==> src/rtl/button_pkg.sv <==
// ---------------------------------------------------------------------------
// button_pkg
// Shared constants for the push-button front end: direction indices, the
// arbiter state encoding and the default debounce length.
//   DIR_*                   : bit position of each direction in 4-bit vectors
//   ST_IDLE                 : arbiter idle state; ownership states are
//                             {1'b0, direction}
//   DEFAULT_DEBOUNCE_CYCLES : 10 ms at 25 MHz
// ---------------------------------------------------------------------------
package button_pkg;

  localparam logic [1:0] DIR_UP    = 2'd0;
  localparam logic [1:0] DIR_DOWN  = 2'd1;
  localparam logic [1:0] DIR_RIGHT = 2'd2;
  localparam logic [1:0] DIR_LEFT  = 2'd3;

  localparam int unsigned NUM_DIRS = 4;

  localparam logic [2:0] ST_IDLE = 3'b100;

  localparam int unsigned DEFAULT_DEBOUNCE_CYCLES = 250000;

  // Ownership state for a direction: MSB clear, direction in the low bits.
  function automatic logic [2:0] ownState(input logic [1:0] dir);
    return {1'b0, dir};
  endfunction

  // One-hot mask selecting a single direction.
  function automatic logic [3:0] dirMask(input logic [1:0] dir);
    return 4'b0001 << dir;
  endfunction

endpackage

==> src/rtl/debounce_cell.sv <==
// ---------------------------------------------------------------------------
// debounce_cell
// Two-flop synchronizer followed by a stability counter for one raw button.
// The stable output only changes after the synchronized input has disagreed
// with it for DEBOUNCE_CYCLES consecutive cycles.
// Ports:
//   i_clk    : system clock
//   i_rstN   : synchronous active-low reset
//   i_btnRaw : raw asynchronous button, active-high
//   o_stable : debounced button state
// ---------------------------------------------------------------------------
module debounce_cell
  import button_pkg::*;
#(
  parameter int unsigned DEBOUNCE_CYCLES = DEFAULT_DEBOUNCE_CYCLES,
  parameter int unsigned CNT_W           = 18
) (
  input  logic i_clk,
  input  logic i_rstN,
  input  logic i_btnRaw,
  output logic o_stable
);

  localparam logic [CNT_W-1:0] CNT_LAST = CNT_W'(DEBOUNCE_CYCLES - 1);

  logic             r_sync1;
  logic             r_sync2;
  logic             r_stable;
  logic [CNT_W-1:0] r_cnt;

  // The counter measures how long the synchronized input has continuously
  // disagreed with the accepted state; any agreement restarts the count, so
  // bounces shorter than the window never reach the toggle point.
  always_ff @(posedge i_clk) begin
    if (!i_rstN) begin
      r_sync1  <= 1'b0;
      r_sync2  <= 1'b0;
      r_stable <= 1'b0;
      r_cnt    <= '0;
    end else begin
      r_sync1 <= i_btnRaw;
      r_sync2 <= r_sync1;
      if (r_sync2 == r_stable) begin
        r_cnt <= '0;
      end else if (r_cnt == CNT_LAST) begin
        r_stable <= ~r_stable;
        r_cnt    <= '0;
      end else begin
        r_cnt <= r_cnt + 1'b1;
      end
    end
  end

  assign o_stable = r_stable;

endmodule

==> src/rtl/button_conditioner.sv <==
// ---------------------------------------------------------------------------
// button_conditioner
// Turns four bouncy push-buttons into clean, mutually exclusive direction
// levels and single-cycle press pulses for the square-selection logic.
// Each button is debounced independently; an arbiter then grants at most one
// direction at a time, only on a rising debounced edge, with priority
// UP > DOWN > RIGHT > LEFT when edges coincide.
// Optional feature macro: BUTTON_AUTOREPEAT_EN -- while a direction is held,
// its level drops for one cycle after REPEAT_DELAY cycles and then every
// REPEAT_PERIOD cycles, re-asserting with a fresh press pulse.
// Ports:
//   clk25MHz      : system clock, 25 MHz
//   rst_n         : synchronous active-low reset
//   btn_*_raw     : raw asynchronous buttons, active-high
//   up/down/right/left : clean exclusive direction levels
//   press_pulse   : one-cycle grant pulse, bit0 up .. bit3 left
//   busy          : high while any direction is owned
// ---------------------------------------------------------------------------
module button_conditioner
  import button_pkg::*;
#(
  parameter int unsigned DEBOUNCE_CYCLES = DEFAULT_DEBOUNCE_CYCLES,
  parameter int unsigned CNT_W           = 18,
  parameter int unsigned REPEAT_DELAY    = 12500000,
  parameter int unsigned REPEAT_PERIOD   = 5000000
) (
  input  logic       clk25MHz,
  input  logic       rst_n,
  input  logic       btn_up_raw,
  input  logic       btn_down_raw,
  input  logic       btn_right_raw,
  input  logic       btn_left_raw,
  output logic       up,
  output logic       down,
  output logic       right,
  output logic       left,
  output logic [3:0] press_pulse,
  output logic       busy
);

  localparam int unsigned HOLD_MAX =
    (REPEAT_DELAY > REPEAT_PERIOD) ? REPEAT_DELAY : REPEAT_PERIOD;
  localparam int unsigned HOLD_W = $clog2(HOLD_MAX + 1);

  logic [NUM_DIRS-1:0] w_raw;
  logic [NUM_DIRS-1:0] w_stable;
  logic [NUM_DIRS-1:0] w_rise;
  logic [1:0]          w_grantDir;
  logic [1:0]          w_ownDir;

  logic [2:0]          r_state;
  logic [NUM_DIRS-1:0] r_stablePrev;
  logic [3:0]          r_level;
  logic [3:0]          r_pulse;

`ifdef BUTTON_AUTOREPEAT_EN
  logic [HOLD_W-1:0]   r_hold;
  logic                r_repeated;
  logic [HOLD_W-1:0]   w_holdLimit;
`else
  logic [HOLD_W-1:0]   w_unusedHoldCfg;
  assign w_unusedHoldCfg = '0;
`endif

  assign w_raw = {btn_left_raw, btn_right_raw, btn_down_raw, btn_up_raw};

  for (genvar gi = 0; gi < NUM_DIRS; gi++) begin : g_cell
    debounce_cell #(
      .DEBOUNCE_CYCLES (DEBOUNCE_CYCLES),
      .CNT_W           (CNT_W)
    ) u_cell (
      .i_clk    (clk25MHz),
      .i_rstN   (rst_n),
      .i_btnRaw (w_raw[gi]),
      .o_stable (w_stable[gi])
    );
  end

  // Only fresh debounced presses are candidates; a button that was already
  // down when the arbiter became idle has no rising edge and is ignored.
  assign w_rise   = w_stable & ~r_stablePrev;
  assign w_ownDir = r_state[1:0];

  // Fixed priority among simultaneous rising edges.
  always_comb begin
    w_grantDir = DIR_UP;
    if (w_rise[DIR_UP]) begin
      w_grantDir = DIR_UP;
    end else if (w_rise[DIR_DOWN]) begin
      w_grantDir = DIR_DOWN;
    end else if (w_rise[DIR_RIGHT]) begin
      w_grantDir = DIR_RIGHT;
    end else if (w_rise[DIR_LEFT]) begin
      w_grantDir = DIR_LEFT;
    end
  end

`ifdef BUTTON_AUTOREPEAT_EN
  // First repeat waits the long delay, later ones use the shorter period.
  assign w_holdLimit = r_repeated ? HOLD_W'(REPEAT_PERIOD - 1)
                                  : HOLD_W'(REPEAT_DELAY - 1);
`endif

  // Arbiter: idle until a debounced rising edge, then own that direction
  // until its debounced state falls. Outputs are registered here so the
  // consumer never sees decode glitches, and the return through idle gives
  // at least one all-low cycle between grants.
  always_ff @(posedge clk25MHz) begin
    if (!rst_n) begin
      r_state      <= ST_IDLE;
      r_stablePrev <= '0;
      r_level      <= '0;
      r_pulse      <= '0;
`ifdef BUTTON_AUTOREPEAT_EN
      r_hold       <= '0;
      r_repeated   <= 1'b0;
`endif
    end else begin
      r_stablePrev <= w_stable;
      r_pulse      <= '0;
      if (r_state == ST_IDLE) begin
        if (w_rise != '0) begin
          r_state <= ownState(w_grantDir);
          r_level <= dirMask(w_grantDir);
          r_pulse <= dirMask(w_grantDir);
`ifdef BUTTON_AUTOREPEAT_EN
          r_hold     <= '0;
          r_repeated <= 1'b0;
`endif
        end
      end else if (!w_stable[w_ownDir]) begin
        r_state <= ST_IDLE;
        r_level <= '0;
`ifdef BUTTON_AUTOREPEAT_EN
        r_hold     <= '0;
        r_repeated <= 1'b0;
      end else if (r_hold == w_holdLimit) begin
        r_level    <= '0;
        r_hold     <= '0;
        r_repeated <= 1'b1;
      end else begin
        r_hold <= r_hold + 1'b1;
        if (r_level == '0) begin
          r_level <= dirMask(w_ownDir);
          r_pulse <= dirMask(w_ownDir);
        end
`endif
      end
    end
  end

  assign up          = r_level[DIR_UP];
  assign down        = r_level[DIR_DOWN];
  assign right       = r_level[DIR_RIGHT];
  assign left        = r_level[DIR_LEFT];
  assign press_pulse = r_pulse;
  assign busy        = ~r_state[2];

endmodule
==> config.mk <==
export PLATFORM = ihp-sg13g2
export DESIGN_NAME = button_conditioner
export DESIGN_NICKNAME = d
export VERILOG_FILES = /design/src/rtl/button_pkg.sv /design/src/rtl/debounce_cell.sv /design/src/rtl/button_conditioner.sv
export SDC_FILE = /design/constraint.sdc
export NUM_CORES = 1
export LEC_CHECK = 0
export BUFFER_PORTS_ARGS = -buffer_cell sg13g2_buf_2
export CAP_MARGIN = 20
export CELL_PAD_IN_SITES_DETAIL_PLACEMENT = 0
export CELL_PAD_IN_SITES_GLOBAL_PLACEMENT = 1
export CORE_MARGIN = 22
export CORE_UTILIZATION = 35
export CTS_BUF_LIST = sg13g2_buf_8
export DETAILED_ROUTE_END_ITERATION = 8
export PLACE_DENSITY = 0.64
export SLEW_MARGIN = 20
export SYNTH_ARGS = -nofsm -noshare
export SYNTH_HDL_FRONTEND = slang
export SYNTH_SLANG_ARGS = --single-unit
==> constraint.sdc <==
create_clock -name clk25MHz -period 1.3 [get_ports clk25MHz]
set_clock_uncertainty 0.05 [all_clocks]
set_input_delay 0.13 -clock clk25MHz [delete_from_list [all_inputs] [get_ports clk25MHz]]
set_output_delay 0.13 -clock clk25MHz [all_outputs]
set_load 0.01 [all_outputs]
==> ihp-sg13g2_excerpts/config.mk <==
# Excerpt of ihp-sg13g2/config.mk
# The design's config.mk overrides what is set with ?=.
export DONT_USE_CELLS += \
sg13g2_lgcp_1 \
sg13g2_sighold \
sg13g2_slgcp_1 \
sg13g2_dfrbp_2
export IO_PLACER_V ?= Metal2
export IO_PLACER_H ?= Metal3
export MIN_ROUTING_LAYER    ?= Metal2
export MAX_ROUTING_LAYER    ?= Metal5
==> ihp-sg13g2_excerpts/tech.lef <==
# Excerpt of ihp-sg13g2/lef/sg13g2_tech.lef
LAYER Metal2
  TYPE ROUTING ;
  DIRECTION VERTICAL ;
  PITCH 0.48 ;
  WIDTH 0.20 ;
END Metal2
LAYER Metal3
  TYPE ROUTING ;
  DIRECTION HORIZONTAL ;
  PITCH 0.42 ;
  WIDTH 0.20 ;
END Metal3
LAYER Metal4
  TYPE ROUTING ;
  DIRECTION VERTICAL ;
  PITCH 0.48 ;
  WIDTH 0.20 ;
END Metal4
LAYER Metal5
  TYPE ROUTING ;
  DIRECTION HORIZONTAL ;
  PITCH 0.42 ;
  WIDTH 0.20 ;
END Metal5
# Excerpt of ihp-sg13g2/lef/sg13g2_stdcell.lef
SITE CoreSite
  CLASS CORE ;
  SIZE 0.48 BY 3.78 ;
END CoreSite
==> ihp-sg13g2_excerpts/setRC.tcl <==
# Excerpt of ihp-sg13g2/setRC.tcl
# kohm/um and pF/um, for estimates until the routed wires are extracted.
set_layer_rc -layer Metal2 -resistance 2.53519E-03 -capacitance 1.69121E-04
set_layer_rc -layer Metal3 -resistance 1.54329E-03 -capacitance 1.82832E-04
set_layer_rc -layer Metal4 -resistance 6.31424E-04 -capacitance 1.66454E-04
set_layer_rc -layer Metal5 -resistance 6.84051E-04 -capacitance 8.57431E-05
set_wire_rc -signal -resistance 2.07259E-03 -capacitance 1.73072E-04
set_wire_rc -clock -resistance 2.48603E-03 -capacitance 1.44812E-04
==> ihp-sg13g2_excerpts/cells.lib <==
/* Excerpt of the cell library that the flow read, with its values unchanged. It holds, for a
   selection of cell families, the type with the most instances after synthesis of run 1. Some cells
   of the worst setup path after layout of run 1 are included. Delay tables are given for some arcs
   of that path, cut to the rows and columns near its slews and loads. Where several tables fit an
   arc's edges, the slowest sets its delay; tables that set no delay on this path are left out.
   Further tables are examples, with their first few index points only. Other cells, attributes and
   tables are omitted. */
/* ihp-sg13g2/lib/sg13g2_stdcell_typ_1p20V_25C.lib */
library (sg13g2_stdcell_typ_1p20V_25C) {
  delay_model : table_lookup;
  capacitive_load_unit (1,pf);
  leakage_power_unit : "1pW";
  time_unit : "1ns";
  voltage_unit : "1V";
  nom_temperature : 25;
  nom_voltage : 1.2;
  operating_conditions (sg13g2_stdcell_typ_1p20V_25C) {
    process : 1;
    temperature : 25;
    voltage : 1.2;
  }
  power_lut_template (POWER_7x7ds1) {
    variable_1 : input_transition_time;
    variable_2 : total_output_net_capacitance;
  }
  lu_table_template (TIMING_DELAY_7x7ds1) {
    variable_1 : input_net_transition;
    variable_2 : total_output_net_capacitance;
  }
  power_lut_template (passive_POWER_7x1ds1) {
    variable_1 : input_transition_time;
  }
  cell (sg13g2_dfrbpq_1) {
    area : 48.9888;
    cell_leakage_power : 510.516;
    pin (Q) {
      direction : "output";
      function : "IQ";
      timing () {
        related_pin : "CLK";
        timing_sense : non_unate;
        timing_type : rising_edge;
        cell_rise (TIMING_DELAY_7x7ds1) {
          index_1 ("0.0186, 0.0966");
          index_2 ("0.0234, 0.039");
          values ( \
            "0.221556, 0.264872", \
            "0.259702, 0.303134" \
          );
        }
      }
    }
    pin (CLK) {
      direction : "input";
      capacitance : 0.00276968;
      internal_power () {
        rise_power (passive_POWER_7x1ds1) {
          index_1 ("0.0186, 0.0966, 0.174");
          values ( \
            "0.0110468, 0.0106605, 0.0106869" \
          );
        }
      }
    }
    pin (D) {
      direction : "input";
      capacitance : 0.00141962;
    }
    pin (RESET_B) {
      direction : "input";
      capacitance : 0.00508666;
    }
    ff (IQ,IQN) {
      clear : "RESET_B'";
      clocked_on : "CLK";
      next_state : "D";
    }
  }
  cell (sg13g2_inv_1) {
    area : 5.4432;
    cell_leakage_power : 63.0032;
    pin (Y) {
      direction : "output";
      function : "!(A)";
    }
    pin (A) {
      direction : "input";
      capacitance : 0.00286745;
    }
  }
  cell (sg13g2_mux2_1) {
    area : 18.144;
    pin (X) {
      direction : "output";
      function : "(!S*A0)+(S*A1)";
      timing () {
        related_pin : "S";
        timing_sense : negative_unate;
        timing_type : combinational;
        when : "(A0 * !A1)";
        cell_fall (TIMING_DELAY_7x7ds1) {
          index_1 ("0.0186, 0.0966, 0.174");
          index_2 ("0.001, 0.0234");
          values ( \
            "0.138607, 0.204684", \
            "0.171992, 0.237997", \
            "0.193266, 0.259153" \
          );
        }
      }
    }
    pin (A0) {
      direction : "input";
      capacitance : 0.00278055;
    }
    pin (A1) {
      direction : "input";
      capacitance : 0.00288461;
    }
    pin (S) {
      direction : "input";
      capacitance : 0.00505031;
    }
  }
  cell (sg13g2_nand4_1) {
    area : 10.8864;
    pin (Y) {
      direction : "output";
      function : "!(A*B*C*D)";
      timing () {
        related_pin : "A";
        timing_sense : negative_unate;
        timing_type : combinational;
        cell_fall (TIMING_DELAY_7x7ds1) {
          index_1 ("0.0966, 0.174");
          index_2 ("0.001, 0.0234");
          values ( \
            "0.0832838, 0.269501", \
            "0.101703, 0.302745" \
          );
        }
      }
    }
    pin (A) {
      direction : "input";
      capacitance : 0.00287103;
    }
    pin (B) {
      direction : "input";
      capacitance : 0.00301034;
    }
    pin (C) {
      direction : "input";
      capacitance : 0.00302907;
    }
    pin (D) {
      direction : "input";
      capacitance : 0.00299934;
    }
  }
  cell (sg13g2_nor3_1) {
    area : 9.072;
    cell_leakage_power : 95.0841;
    pin (Y) {
      direction : "output";
      function : "!(A+B+C)";
    }
    pin (A) {
      direction : "input";
      capacitance : 0.00301098;
    }
    pin (B) {
      direction : "input";
      capacitance : 0.00302226;
    }
    pin (C) {
      direction : "input";
      capacitance : 0.00289876;
    }
  }
  cell (sg13g2_nor4_2) {
    area : 21.7728;
    pin (Y) {
      direction : "output";
      function : "!(A+B+C+D)";
      timing () {
        related_pin : "A";
        timing_sense : negative_unate;
        timing_type : combinational;
        cell_rise (TIMING_DELAY_7x7ds1) {
          index_1 ("0.0966, 0.174, 0.3294");
          index_2 ("0.001, 0.0468, 0.078");
          values ( \
            "0.13666, 0.41212, 0.597162", \
            "0.153314, 0.431654, 0.616906", \
            "0.175937, 0.465974, 0.651832" \
          );
        }
      }
    }
    pin (A) {
      direction : "input";
      capacitance : 0.00575888;
    }
    pin (B) {
      direction : "input";
      capacitance : 0.00571716;
    }
    pin (C) {
      direction : "input";
      capacitance : 0.00567206;
    }
    pin (D) {
      direction : "input";
      capacitance : 0.00553397;
    }
  }
  cell (sg13g2_xnor2_1) {
    area : 14.5152;
    cell_leakage_power : 194.767;
    pin (Y) {
      direction : "output";
      function : "!(A^B)";
      internal_power () {
        related_pin : "B";
        rise_power (POWER_7x7ds1) {
          index_1 ("0.0186, 0.0966, 0.174");
          index_2 ("0.001, 0.0234");
          values ( \
            "0.00795466, 0.0079216", \
            "0.00761747, 0.00777512", \
            "0.00762305, 0.00778906" \
          );
        }
      }
    }
    pin (A) {
      direction : "input";
      capacitance : 0.00562179;
    }
    pin (B) {
      direction : "input";
      capacitance : 0.00508831;
    }
  }
}
======== Cells and area after synthesis of run 1, for the excerpt's cell types ========
cells by type
  cell                           count  total area (um^2)
  dfrbpq_1                       99     4,849.9
  nor3_1                         60     544.3
  xnor2_1                        49     711.2
  inv_1                          31     168.7
  nand4_1                        21     228.6
  mux2_1                         14     254.0
  nor4_2                         6      130.6
  types not in the excerpt (21)  218    2,104.7
  all cells                      498    8,992.1

======== Slew, load and delay along the final worst setup path of run 1 ========
Loads are pin plus wire capacitance. Wire resistance can move a delay away from a plain table lookup.
start of the path
  path type ............................... register to register
  launch clock arrival .................... 0.2342 ns
arc by arc
  cell      arc       edge in and out  input wire delay (ns)  input transition (ns)  fanout  load (pF)  cell delay (ns)
  dfrbpq_1  CLK to Q  rise to rise     0.0000                 0.0316                 7       0.0371     0.2656
  nand4_1   A to Y    rise to fall     0.0006                 0.1556                 1       0.0068     0.1488
  nor4_2    A to Y    fall to rise     0.0001                 0.1254                 2       0.0097     0.1952
  buf_2     A to X    rise to rise     0.0001                 0.1463                 3       0.0208     0.1400
  mux2_1    S to X    rise to fall     0.0003                 0.0557                 1       0.0050     0.1661
  nor4_1    C to Y    fall to rise     0.0000                 0.0405                 1       0.0029     0.1269
end of the path
  data arrival time ....................... 1.2779 ns
  required time ........................... 1.3425 ns
  slack ................................... 0.0645 ns

==> summary.md, run 1 <==
| Metric | Value |
|---|---|
| Chip width | 204 um |
| Count of buffers from port buffering | 14 |
| Run status | finished with violations |
| Setup repair after global routing missed its margin | true |
| Metal2 wire length | 6690 um |
| Worst Setup End Kind | flop |
| Summed instance area of the synthesized netlist | 8990 um2 |
| Routed wl Metal3 | 5570 um |
| CTS tree | built |
| Boundary pin count | 15 |
| Required time of the worst setup path | 1.34 ns |
| Area of the die | 41700 um2 |
| Clock net sink count | 99 |
| Largest driver fanout on the critical path | 7 |
| Synthesis warning total | 1 |
| Slew Viols, Final | 0 |
| Average detailed-routed wire length per instance | 18.5 um |
| Portion of the post-synthesis area used by sequential elements | 53.9% |
| Worst-Margin Slew | 0.296 ns |
| Remaining antenna violation count after routing | 0 |
| Top Metal Used | Metal4 |
| Vias in the first global route | 3729 |
| Reg clk slew, reported paths | 0.03 ns |
| Clock latency on the worst-skew pair | 0.24 ns |
| Post-route DRC violation count | 0 |
| Largest net degree at the start of global routing | 17 |
| Total global-route track usage | 4.23% |
| Final Non-Filler Cells | 667 |
| Area of the placeable core | 25400 um2 |
| Leakage dissipation | 957 nW |
| Multiplexer share of the synthesized area | 3.25% |
| Worst slew margin | 88.2% |
| CTS max path bufs | 2 |
| Root Driver | sg13g2_buf_8 |
| Violations in the final reports | fanout limit |
| Largest vdd supply drop | 13.3 mV |
| TritonCTS buffer count | 17 |
| Synthesized-area fraction occupied by xor and xnor cells | 10.2% |
| PD cells | 566 nW/um2 |
| Most instantiated flip-flop cell in the synthesis netlist | sg13g2_dfrbpq_1 |
| # placed instances | 622 |
| Combinational family with the most area after synthesis | simple AND/OR/NAND/NOR gates |
| Footprint of the flip-flops and latches | 4850 um2 |
| Total overflow reported by the global router | 0 |
| Highest Clock Rate | 0.809 GHz |
| Share of post-route cells with drive strength above 1 | 8.25% |
| Class of the worst hold path | primary input to flop |
| Worst path slowest cell | sg13g2_dfrbpq_1 |
| Metal4 wire length | 90 um |
| Final #Nets | 662 |
| Synthesized instance count | 498 |
| Antenna violations before repair | 0 |
| Worst hold margin | 0.0543 ns |
| Number of flip-flops and latches in the synthesized netlist | 99 |
| Estimated wirelength of the detail-placed design | 8940 um |
| Initial DRC Count | 180 |
| Area grow syn2layout | 17.2% |
| Wire length of the first global-routing pass | 21000 um |
| Total length of routed wires | 12400 um |
| Post-route minimum period | 1.24 ns |
| Tapcell Cnt | 0 |
| Total number of vias | 3556 |
| Cell breakdown of the critical path | nand4_1, nor4_2, buf_2, mux2_1, nor4_1 |
| Worst Path Class, Setup | flop to flop |
| Die height | 204 um |
| Number of vias per cell | 5.33 |
| Stage delay of the slowest cell on the critical path | 0.27 ns |
| Share of the clock period used by the worst path after layout | 95.0% |
| Number of max-fanout violations in the final report | 1 |
| Initial cell density of the core | 35.4% |
| Compound-gate portion of the synthesized area | 0.928% |
| Placed instance area | 9850 um2 |
| Floorplan row count | 42 |
| Global placer's final weighted congestion | 0.491 |
| Post-route standard cell area excluding fillers | 10500 um2 |
| Detailed-router iteration count before antenna repair | 4 |
| Final setup viols | 0 |
| Post-synthesis area per instance | 18.1 um2 |
| Diode count | 0 |
| Total area of multi-input combinational cells | 3670 um2 |
| Startpoint kind of the worst setup timing path | flop |
| CTS H-tree depth | 4 |
| Reported max-cap violation count | 0 |
| Data arrival time of the critical path | 1.28 ns |
| Simple logic cell fraction of the synthesized area | 25.9% |
| Yosys cell types | 28 |
| Count of fill cells added during filler insertion | 1599 |
| Number of hold violations in the final report | 0 |
-- per-stage QoR --
stage               total power, mW  util, %  TNS [ns]  worst slack, ns
detailed placement             4.25     38.8         0           0.0187
floorplan                      4.23        -         0           0.0744
global route                   6.17     41.5    -0.152          -0.0321
global placement               4.25     38.8         0           0.0442
finish                         5.96     41.5         0           0.0645
CTS                            6.03     40.9         0          0.00369
-- layout make-up --
cell class,instances,share of cell area [%]
Inverter,31,1.60
Multi-Input combinational cell,331,34.9
Timing Repair Buffer,77,6.23
Clock buffer,17,3.80
Tie cell,99,6.82
Clock inverter,13,0.671
Sequential cell,99,46.0
-- logic make-up after synthesis --
logic type	count (synthesis)
buffers and inverters	67
and+or+nand+nor	244
xor gates and xnor gates	63
muxes	15
AOI/OAI and AO/OA	9
DFF	99
other	1
-- Yosys cell counts, types with 19 or more instances --
master           number  area share, %
sg13g2_and2_1        24            2.4
sg13g2_buf_1         19            1.5
sg13g2_dfrbpq_1      99             54
sg13g2_inv_1         31            1.9
sg13g2_nand2_1       24            1.9
sg13g2_nand3_1       24            2.4
sg13g2_nand4_1       21            2.5
sg13g2_nor2_1        39            3.1
sg13g2_nor3_1        60            6.1
sg13g2_nor4_1        25            3.0
sg13g2_xnor2_1       49            7.9
-- worst max-delay path, delay by kind of cell, from the launching register on --
kind	cells	cell delay, ns
AND/OR/NAND/NOR	3	0.48
multiplexers	1	0.17
flip-flops	1	0.27
buffers and inverters	1	0.14
-- report_power, final --
group	total, mW	internal, mW	switching [mW]
logic	0.0806	0.0228	0.0578
clock network	1.75	0.983	0.765
registers	4.13	4.13	0.00391
-- state kept, by name, indices dropped and copies added, names as in the netlist --
| name | cells |
|---|---|
| g_cell.u_cell.o_stable | 4 |
| g_cell.u_cell.r_cnt | 72 |
| g_cell.u_cell.r_sync1 | 4 |
| g_cell.u_cell.r_sync2 | 4 |
| press_pulse | 4 |
| r_level | 4 |
| r_stablePrev | 4 |
| r_state | 3 |
-- placed cells by master, fill, tap and decap left out, types with 14 or more instances in the layout --
master,netlist,routed
sg13g2_xnor2_1,49,49
sg13g2_buf_8,3,18
sg13g2_nand4_1,21,21
sg13g2_nor4_1,25,20
sg13g2_xor2_1,14,14
sg13g2_and2_1,24,24
sg13g2_nor3_1,60,60
sg13g2_inv_1,31,44
sg13g2_dfrbpq_1,99,99
sg13g2_nand3_1,24,24
sg13g2_buf_1,19,47
sg13g2_nor2_1,39,39
sg13g2_tiehi,1,99
sg13g2_buf_2,12,25
sg13g2_mux2_1,14,14
sg13g2_nand2_1,24,24
-- what timing repair did --
action                                  CTS  global route
hold buffers                              4             0
endpoints found under the setup margin    0            42
resized for setup                         0             9
setup buffers                             0            11
hold endpoints to repair                  4             0
-- worst paths after layout --
path	start	endpoint	slack, ns	cells past startpoint
hold reg to reg	g_cell[3].u_cell.r_sync1	g_cell[3].u_cell.r_sync2	0.21	1
setup / recovery	g_cell[3].u_cell.r_cnt[6]	g_cell[3].u_cell.r_cnt[16]	0.06	5
setup reg to reg	g_cell[3].u_cell.r_cnt[6]	g_cell[3].u_cell.r_cnt[16]	0.06	5
hold / removal	rst_n	r_state[0]	0.05	3
-- routing by layer --
metal,track usage (%),vias to the layer above
Metal1,-,2004
Metal2,10.2,1527
Metal3,7.05,25
Metal4,0,0
Metal5,0,-
Note: power is estimated with default switching activity, not from simulation.
==> inputs of run 2 (changes only) <==
Settings changed: CTS_BUF_LIST sg13g2_buf_8 to default.
==> run 2 against run 1 <==
The flow still finishes with violations (fanout limit). Via count down 0.31%. Combinational power is 2.6% higher. Count of clock-buffer cells in the layout did not move. Sequential cell count unchanged. Fmax about the same. Largest power group unchanged.
==> summary.md, run 2 (synthesis results as in run 1) <==
| Metric | Value |
|---|---|
| Total number of vias | 3545 |
| Worst r2r dst | g_cell[3].u_cell.r_cnt[16] |
| Fraction of the core area covered by cells at the end of the flow | 43.1% |
| Largest vdd supply drop | 17.8 mV |
| Worst-case reg-to-reg path depth | 5 |
| Estimated wirelength of the detail-placed design | 8940 um |
| CTS H-tree depth | 4 |
| Data arrival time of the critical path | 1.34 ns |
| Chip width | 204 um |
| Reg2Reg Launch Point | g_cell[3].u_cell.r_cnt[6] |
| Number of vias per cell | 5.31 |
| Initial DRC Count | 164 |
| Clock net sink count | 99 |
| Final setup viols | 0 |
| Run status | finished with violations |
| TritonCTS buffer count | 17 |
| Worst-Margin Slew | 0.295 ns |
| Flip-flop count of the largest register, all copies and words added | 72 |
| Worst Setup End Kind | flop |
| Share of the clock period used by the worst path after layout | 95.0% |
| Final Total Pwr | 7.01 mW |
| Highest Clock Rate | 0.810 GHz |
| Initial cell density of the core | 35.4% |
| Setup repair after global routing missed its margin | true |
| PD cells | 641 nW/um2 |
| Worst slew margin | 88.3% |
| Diode count | 0 |
| Clock latency on the worst-skew pair | 0.30 ns |
| Average detailed-routed wire length per instance | 18.6 um |
| Floorplan row count | 42 |
| Worst Path Class, Setup | flop to flop |
| Area of the die | 41700 um2 |
| Largest driver fanout on the critical path | 7 |
| Worst hold start | g_cell[3].u_cell.r_sync1 |
| Reported max-cap violation count | 0 |
| Largest net degree at the start of global routing | 17 |
| Global placer's final weighted congestion | 0.491 |
| Wire length of the first global-routing pass | 21000 um |
| Post-route DRC violation count | 0 |
| Post-route minimum period | 1.23 ns |
| Total global-route track usage | 4.22% |
| Vias in the first global route | 3746 |
| Violations in the final reports | fanout limit |
| Worst Setup Slack post-DPL | 0.0187 ns |
| Share of post-route cells with drive strength above 1 | 8.83% |
| Number of hold violations in the final report | 0 |
| Count of buffers from port buffering | 14 |
| Hold path cells | 1 |
| Leakage dissipation | 948 nW |
| Tapcell Cnt | 0 |
| Detailed-router iteration count before antenna repair | 4 |
| Worst path slowest cell | sg13g2_dfrbpq_1 |
| Stage delay of the slowest cell on the critical path | 0.26 ns |
| Reg clk slew, reported paths | 0.03 ns |
| Worst hold margin | 0.211 ns |
| Die height | 204 um |
| Slew Viols, Final | 0 |
| Final Worst Setup Slack | 0.0656 ns |
| Boundary pin count | 15 |
| Area grow syn2layout | 21.5% |
| Worst R2R Setup Slack | 0.07 ns |
| Number of max-fanout violations in the final report | 1 |
| Cell breakdown of the critical path | nand4_1, nor4_2, buf_2, mux2_1, nor4_1 |
| Total overflow reported by the global router | 0 |
| Class of the worst hold path | flop to flop |
| Total length of routed wires | 12400 um |
| Root Driver | sg13g2_buf_8 |
| # placed instances | 622 |
| CTS max path bufs | 2 |
| Remaining antenna violation count after routing | 0 |
| Most frequent cells in the layout | 99 x sg13g2_dfrbpq_1, 99 x sg13g2_tiehi, 60 x sg13g2_nor3_1 |
| Final #Nets | 663 |
| Area of the placeable core | 25400 um2 |
| Required time of the worst setup path | 1.40 ns |
| Largest register by flop count | g_cell.u_cell.r_cnt |
| CTS tree | built |
| Antenna violations before repair | 0 |
| Hold endpoint | g_cell[3].u_cell.r_sync2 |
| Startpoint kind of the worst setup timing path | flop |
| Final Non-Filler Cells | 668 |
-- run 2: cell types whose count changed in the layout (fill, tap and decap cells not counted) --
cell,delta
sg13g2_buf_16,+16
sg13g2_buf_2,+2
sg13g2_buf_8,-16
sg13g2_buf_1,-2
sg13g2_dlygate4sd3_1,+1
sg13g2_nor4_1,-2
sg13g2_nor4_2,+2
-- run 2: metrics by stage --
stage                     setup TNS, ns  area (um2)
after global routing            -0.0698       10900
after floorplan                       0        9700
after detailed placement              0        9850
after global placement                0        9850
final                                 0       10900
after CTS                             0       10800
-- run 2: worst max path at each step --
stage                              startpoint                         end  slack (ns)
finish              g_cell[3].u_cell.r_cnt[6]  g_cell[3].u_cell.r_cnt[16]        0.07
global route        g_cell[3].u_cell.r_cnt[1]  g_cell[3].u_cell.r_cnt[17]       -0.03
CTS                 g_cell[3].u_cell.r_cnt[2]  g_cell[3].u_cell.r_cnt[11]        0.01
detailed placement  g_cell[3].u_cell.r_cnt[2]  g_cell[3].u_cell.r_cnt[11]        0.02
global placement    g_cell[3].u_cell.r_cnt[2]  g_cell[3].u_cell.r_cnt[12]        0.04
floorplan           g_cell[0].u_cell.r_cnt[0]  g_cell[0].u_cell.r_cnt[16]        0.07
-- run 2: report_power, final --
group	internal [mW]	total [mW]	switching [mW]
Combinational	0.0244	0.0827	0.0582
Clock	1.87	2.79	0.913
Sequential	4.13	4.14	0.00391
-- run 2: critical path: cells and delay by family, from the launching register on --
kind | cells | cell delay [ns]
AND/OR/NAND/NOR | 3 | 0.48
flip-flops | 1 | 0.26
multiplexers | 1 | 0.17
buffers and inverters | 1 | 0.14
-- run 2: what timing repair did --
action                     4_1_cts  5_1_grt
hold buffers                     5        0
setup endpoints to repair        0       42
hold endpoints to repair         5        0
setup buffers                    0       11
gates resized for setup          0       13
-- run 2: per-layer routing --
metal   up-vias  GRT usage (%)  share of wire (%)  routed length (um)
Metal1     2010              -                  -                   -
Metal2     1513           10.1                 54                6760
Metal3       22           7.05                 45                5580
Metal4        0         0.0319               0.76                  95
Metal5        -              0                  0                   0
-- run 2: final cells by class --
class                   instances  area [um2]
repair buffers                 78         677
multi-input cells             331        3700
inverters                      31         169
tie cells                      99         719
flip-flops and latches         99        4850
clock inverters                13        70.8
fillers                      1555       14400
clock buffers                  17         749
==> inputs of run 3 (changes only) <==
--- a/config.mk
+++ b/config.mk
@@ -11,2 +11,3 @@
 export CELL_PAD_IN_SITES_GLOBAL_PLACEMENT = 1
+export CORE_ASPECT_RATIO = 0.6
 export CORE_MARGIN = 22
@@ -14,3 +15,3 @@
 export DETAILED_ROUTE_END_ITERATION = 8
-export PLACE_DENSITY = 0.64
+export PLACE_DENSITY_LB_ADDON = 0.08
 export SLEW_MARGIN = 20
==> constraint.sdc (replaced) <==
create_clock -name clk25MHz -period 1.3 [get_ports clk25MHz]
set_clock_uncertainty 0.05 [all_clocks]
set_input_delay 0 -clock clk25MHz [delete_from_list [all_inputs] [get_ports clk25MHz]]
set_output_delay 0 -clock clk25MHz [all_outputs]
set_load 0.01 [all_outputs]
==> run 3 against run 2 <==
The run still ends with fanout limit unresolved. Routed wire length rose by 6.6%. Clock power barely moved. Die area rose by 1.1%. First-iteration DRC count fell by 30%. Register-to-register slack barely moved. Sequential power barely moved. Utilization rose by 0.71 points. Setup slack improved by 0.010 ns. Largest power group unchanged.
==> summary.md, run 3 (synthesis results as in run 1) <==
| Metric | Value |
|---|---|
| Largest driver fanout on the critical path | 8 |
| Diode count | 0 |
| Flip-flop count of the largest register, all copies and words added | 72 |
| Initial DRC Count | 114 |
| Top Metal Used | Metal4 |
| Antenna violations before repair | 0 |
| Number of vias per cell | 5.45 |
| Total global-route track usage | 4.44% |
| Largest vdd supply drop | 11.3 mV |
| Largest register by flop count | g_cell.u_cell.r_cnt |
| Placed instance area | 9870 um2 |
| Global placer's final weighted congestion | 0.471 |
| Routed wl Metal3 | 6910 um |
| Fraction of power spent switching nets | 14.3% |
| Worst-Margin Slew | 0.277 ns |
| Final sum of negative setup slack | 0 ns |
| Metal4 wire length | 63 um |
| Final setup viols | 0 |
| Slew Viols, Final | 0 |
| Initial cell density of the core | 36.0% |
| CTS H-tree depth | 4 |
| Setup repair after global routing missed its margin | false |
| Post-route minimum period | 1.22 ns |
| Vias in the first global route | 3951 |
| Data arrival time of the critical path | 1.34 ns |
| Reported max-cap violation count | 0 |
| Largest net degree at the start of global routing | 17 |
| Most frequent cells in the layout | 99 x sg13g2_dfrbpq_1, 99 x sg13g2_tiehi, 60 x sg13g2_nor3_1 |
| Boundary pin count | 15 |
| Final #Nets | 662 |
| Root Driver | sg13g2_buf_8 |
| Wire length of the first global-routing pass | 22300 um |
| Class of the worst hold path | flop to flop |
| Die height | 168 um |
| Reg clk slew, reported paths | 0.03 ns |
| Average detailed-routed wire length per instance | 19.9 um |
| Total length of routed wires | 13300 um |
| Post-route standard cell area excluding fillers | 10900 um2 |
| Required time of the worst setup path | 1.42 ns |
| Remaining antenna violation count after routing | 0 |
| Highest Clock Rate | 0.817 GHz |
| Startpoint kind of the worst setup timing path | flop |
| Worst Setup End Kind | flop |
| Chip width | 251 um |
| Share of the clock period used by the worst path after layout | 94.2% |
| Final Total Pwr | 7.04 mW |
| Detailed-router iteration count before antenna repair | 4 |
| Area of the die | 42200 um2 |
| Tapcell Cnt | 0 |
| Violations in the final reports | fanout limit |
| CTS tree | built |
| TritonCTS buffer count | 17 |
| Post-route DRC violation count | 0 |
| Share of post-route cells with drive strength above 1 | 9.00% |
| Total number of vias | 3637 |
| Area of the placeable core | 25000 um2 |
| Estimated wirelength of the detail-placed design | 9850 um |
| PD cells | 644 nW/um2 |
| Clock latency on the worst-skew pair | 0.30 ns |
| Leakage dissipation | 922 nW |
| Number of hold violations in the final report | 0 |
| Count of fill cells added during filler insertion | 1508 |
| Internal | 6.04 mW |
| Count of buffers from port buffering | 14 |
| Logic pwr share | 1.3% |
| Clock net sink count | 99 |
| Run status | finished with violations |
| Worst Path Class, Setup | flop to flop |
| Floorplan row count | 32 |
| Clock group share of total power | 40.0% |
| Sw power | 1.01 mW |
| Area grow syn2layout | 21.5% |
| Number of max-fanout violations in the final report | 1 |
| Worst slew margin | 89.0% |
| CTS max path bufs | 2 |
| Total overflow reported by the global router | 0 |
| Metal2 wire length | 6280 um |
| Sequential power share | 58.7% |
==> run 3: changes by cell type in the layout (fill, tap and decap cells not counted), moves of 2 or more <==
cell / previous run / this run
sg13g2_buf_1: 45 / 36
sg13g2_dlygate4sd3_1: 5 / 9
sg13g2_buf_2: 27 / 30
sg13g2_nor4_1: 18 / 21
sg13g2_nor4_2: 13 / 10
sg13g2_buf_4: 0 / 2
==> run 3: cell type report <==
class	count	area, um2	share of cell area, %
sequential	99	4850	44.4
clock buffer	17	749	6.86
timing repair buffer	77	709	6.49
multi-input combinational	331	3660	33.5
tie	99	719	6.57
clock inverter	13	70.8	0.647
inverter	31	169	1.54
==> run 3: power by group through the flow <==
stage               clock, mW  sequential, mW  combinational (mW)
CTS                      2.90            4.14              0.0890
floorplan                   0            4.18              0.0546
finish                   2.81            4.14              0.0914
global route             3.02            4.13               0.106
global placement            0            4.18              0.0719
detailed placement          0            4.18              0.0719
==> run 3: final timing paths <==
kind                                   from                    endpoint  slack (ns)  depth (start not counted)
setup / recovery  g_cell[0].u_cell.r_cnt[7]  g_cell[0].u_cell.r_cnt[16]        0.08                          5
hold / removal     g_cell[1].u_cell.r_sync1    g_cell[1].u_cell.r_sync2        0.21                          1
setup reg to reg  g_cell[0].u_cell.r_cnt[7]  g_cell[0].u_cell.r_cnt[16]        0.08                          5
hold reg to reg    g_cell[1].u_cell.r_sync1    g_cell[1].u_cell.r_sync2        0.21                          1
==> run 3: worst max-delay path, stage by stage (launching register included) <==
cell and delay (ns):
sg13g2_dfrbpq_1 0.23, sg13g2_inv_1 0.06, sg13g2_or4_1 0.22, sg13g2_nor4_2 0.28, sg13g2_buf_2 0.20, sg13g2_nor4_1 0.07
==> run 3: per-stage QoR <==
| step | setup slack, ns | instances | hold slack, ns | utilization [%] |
|---|---|---|---|---|
| after floorplan | 0.0744 | 596 | 0.0413 | - |
| after global placement | 0.0340 | 624 | 0.109 | 39.5 |
| after detailed placement | 0.0330 | 624 | 0.109 | 39.5 |
| after CTS | 0.0129 | 663 | 0.209 | 43.4 |
| after global routing | 0.00362 | 667 | 0.228 | 43.8 |
| final | 0.0759 | 667 | 0.211 | 43.8 |
==> run 3: routing by layer <==
layer / GRT usage, % / up-vias
Metal1: - / 2006
Metal2: 9.31 / 1607
Metal3: 8.50 / 24
Metal4: 0 / 0
Metal5: 0 / -
==> run 3: what timing repair did <==
| item | CTS | global route |
|---|---|---|
| hold endpoints to repair | 15 | 0 |
| endpoints found under the setup margin | 0 | 25 |
| hold buffers | 9 | 0 |
| gates resized for setup | 0 | 9 |
| setup buffers | 0 | 4 |
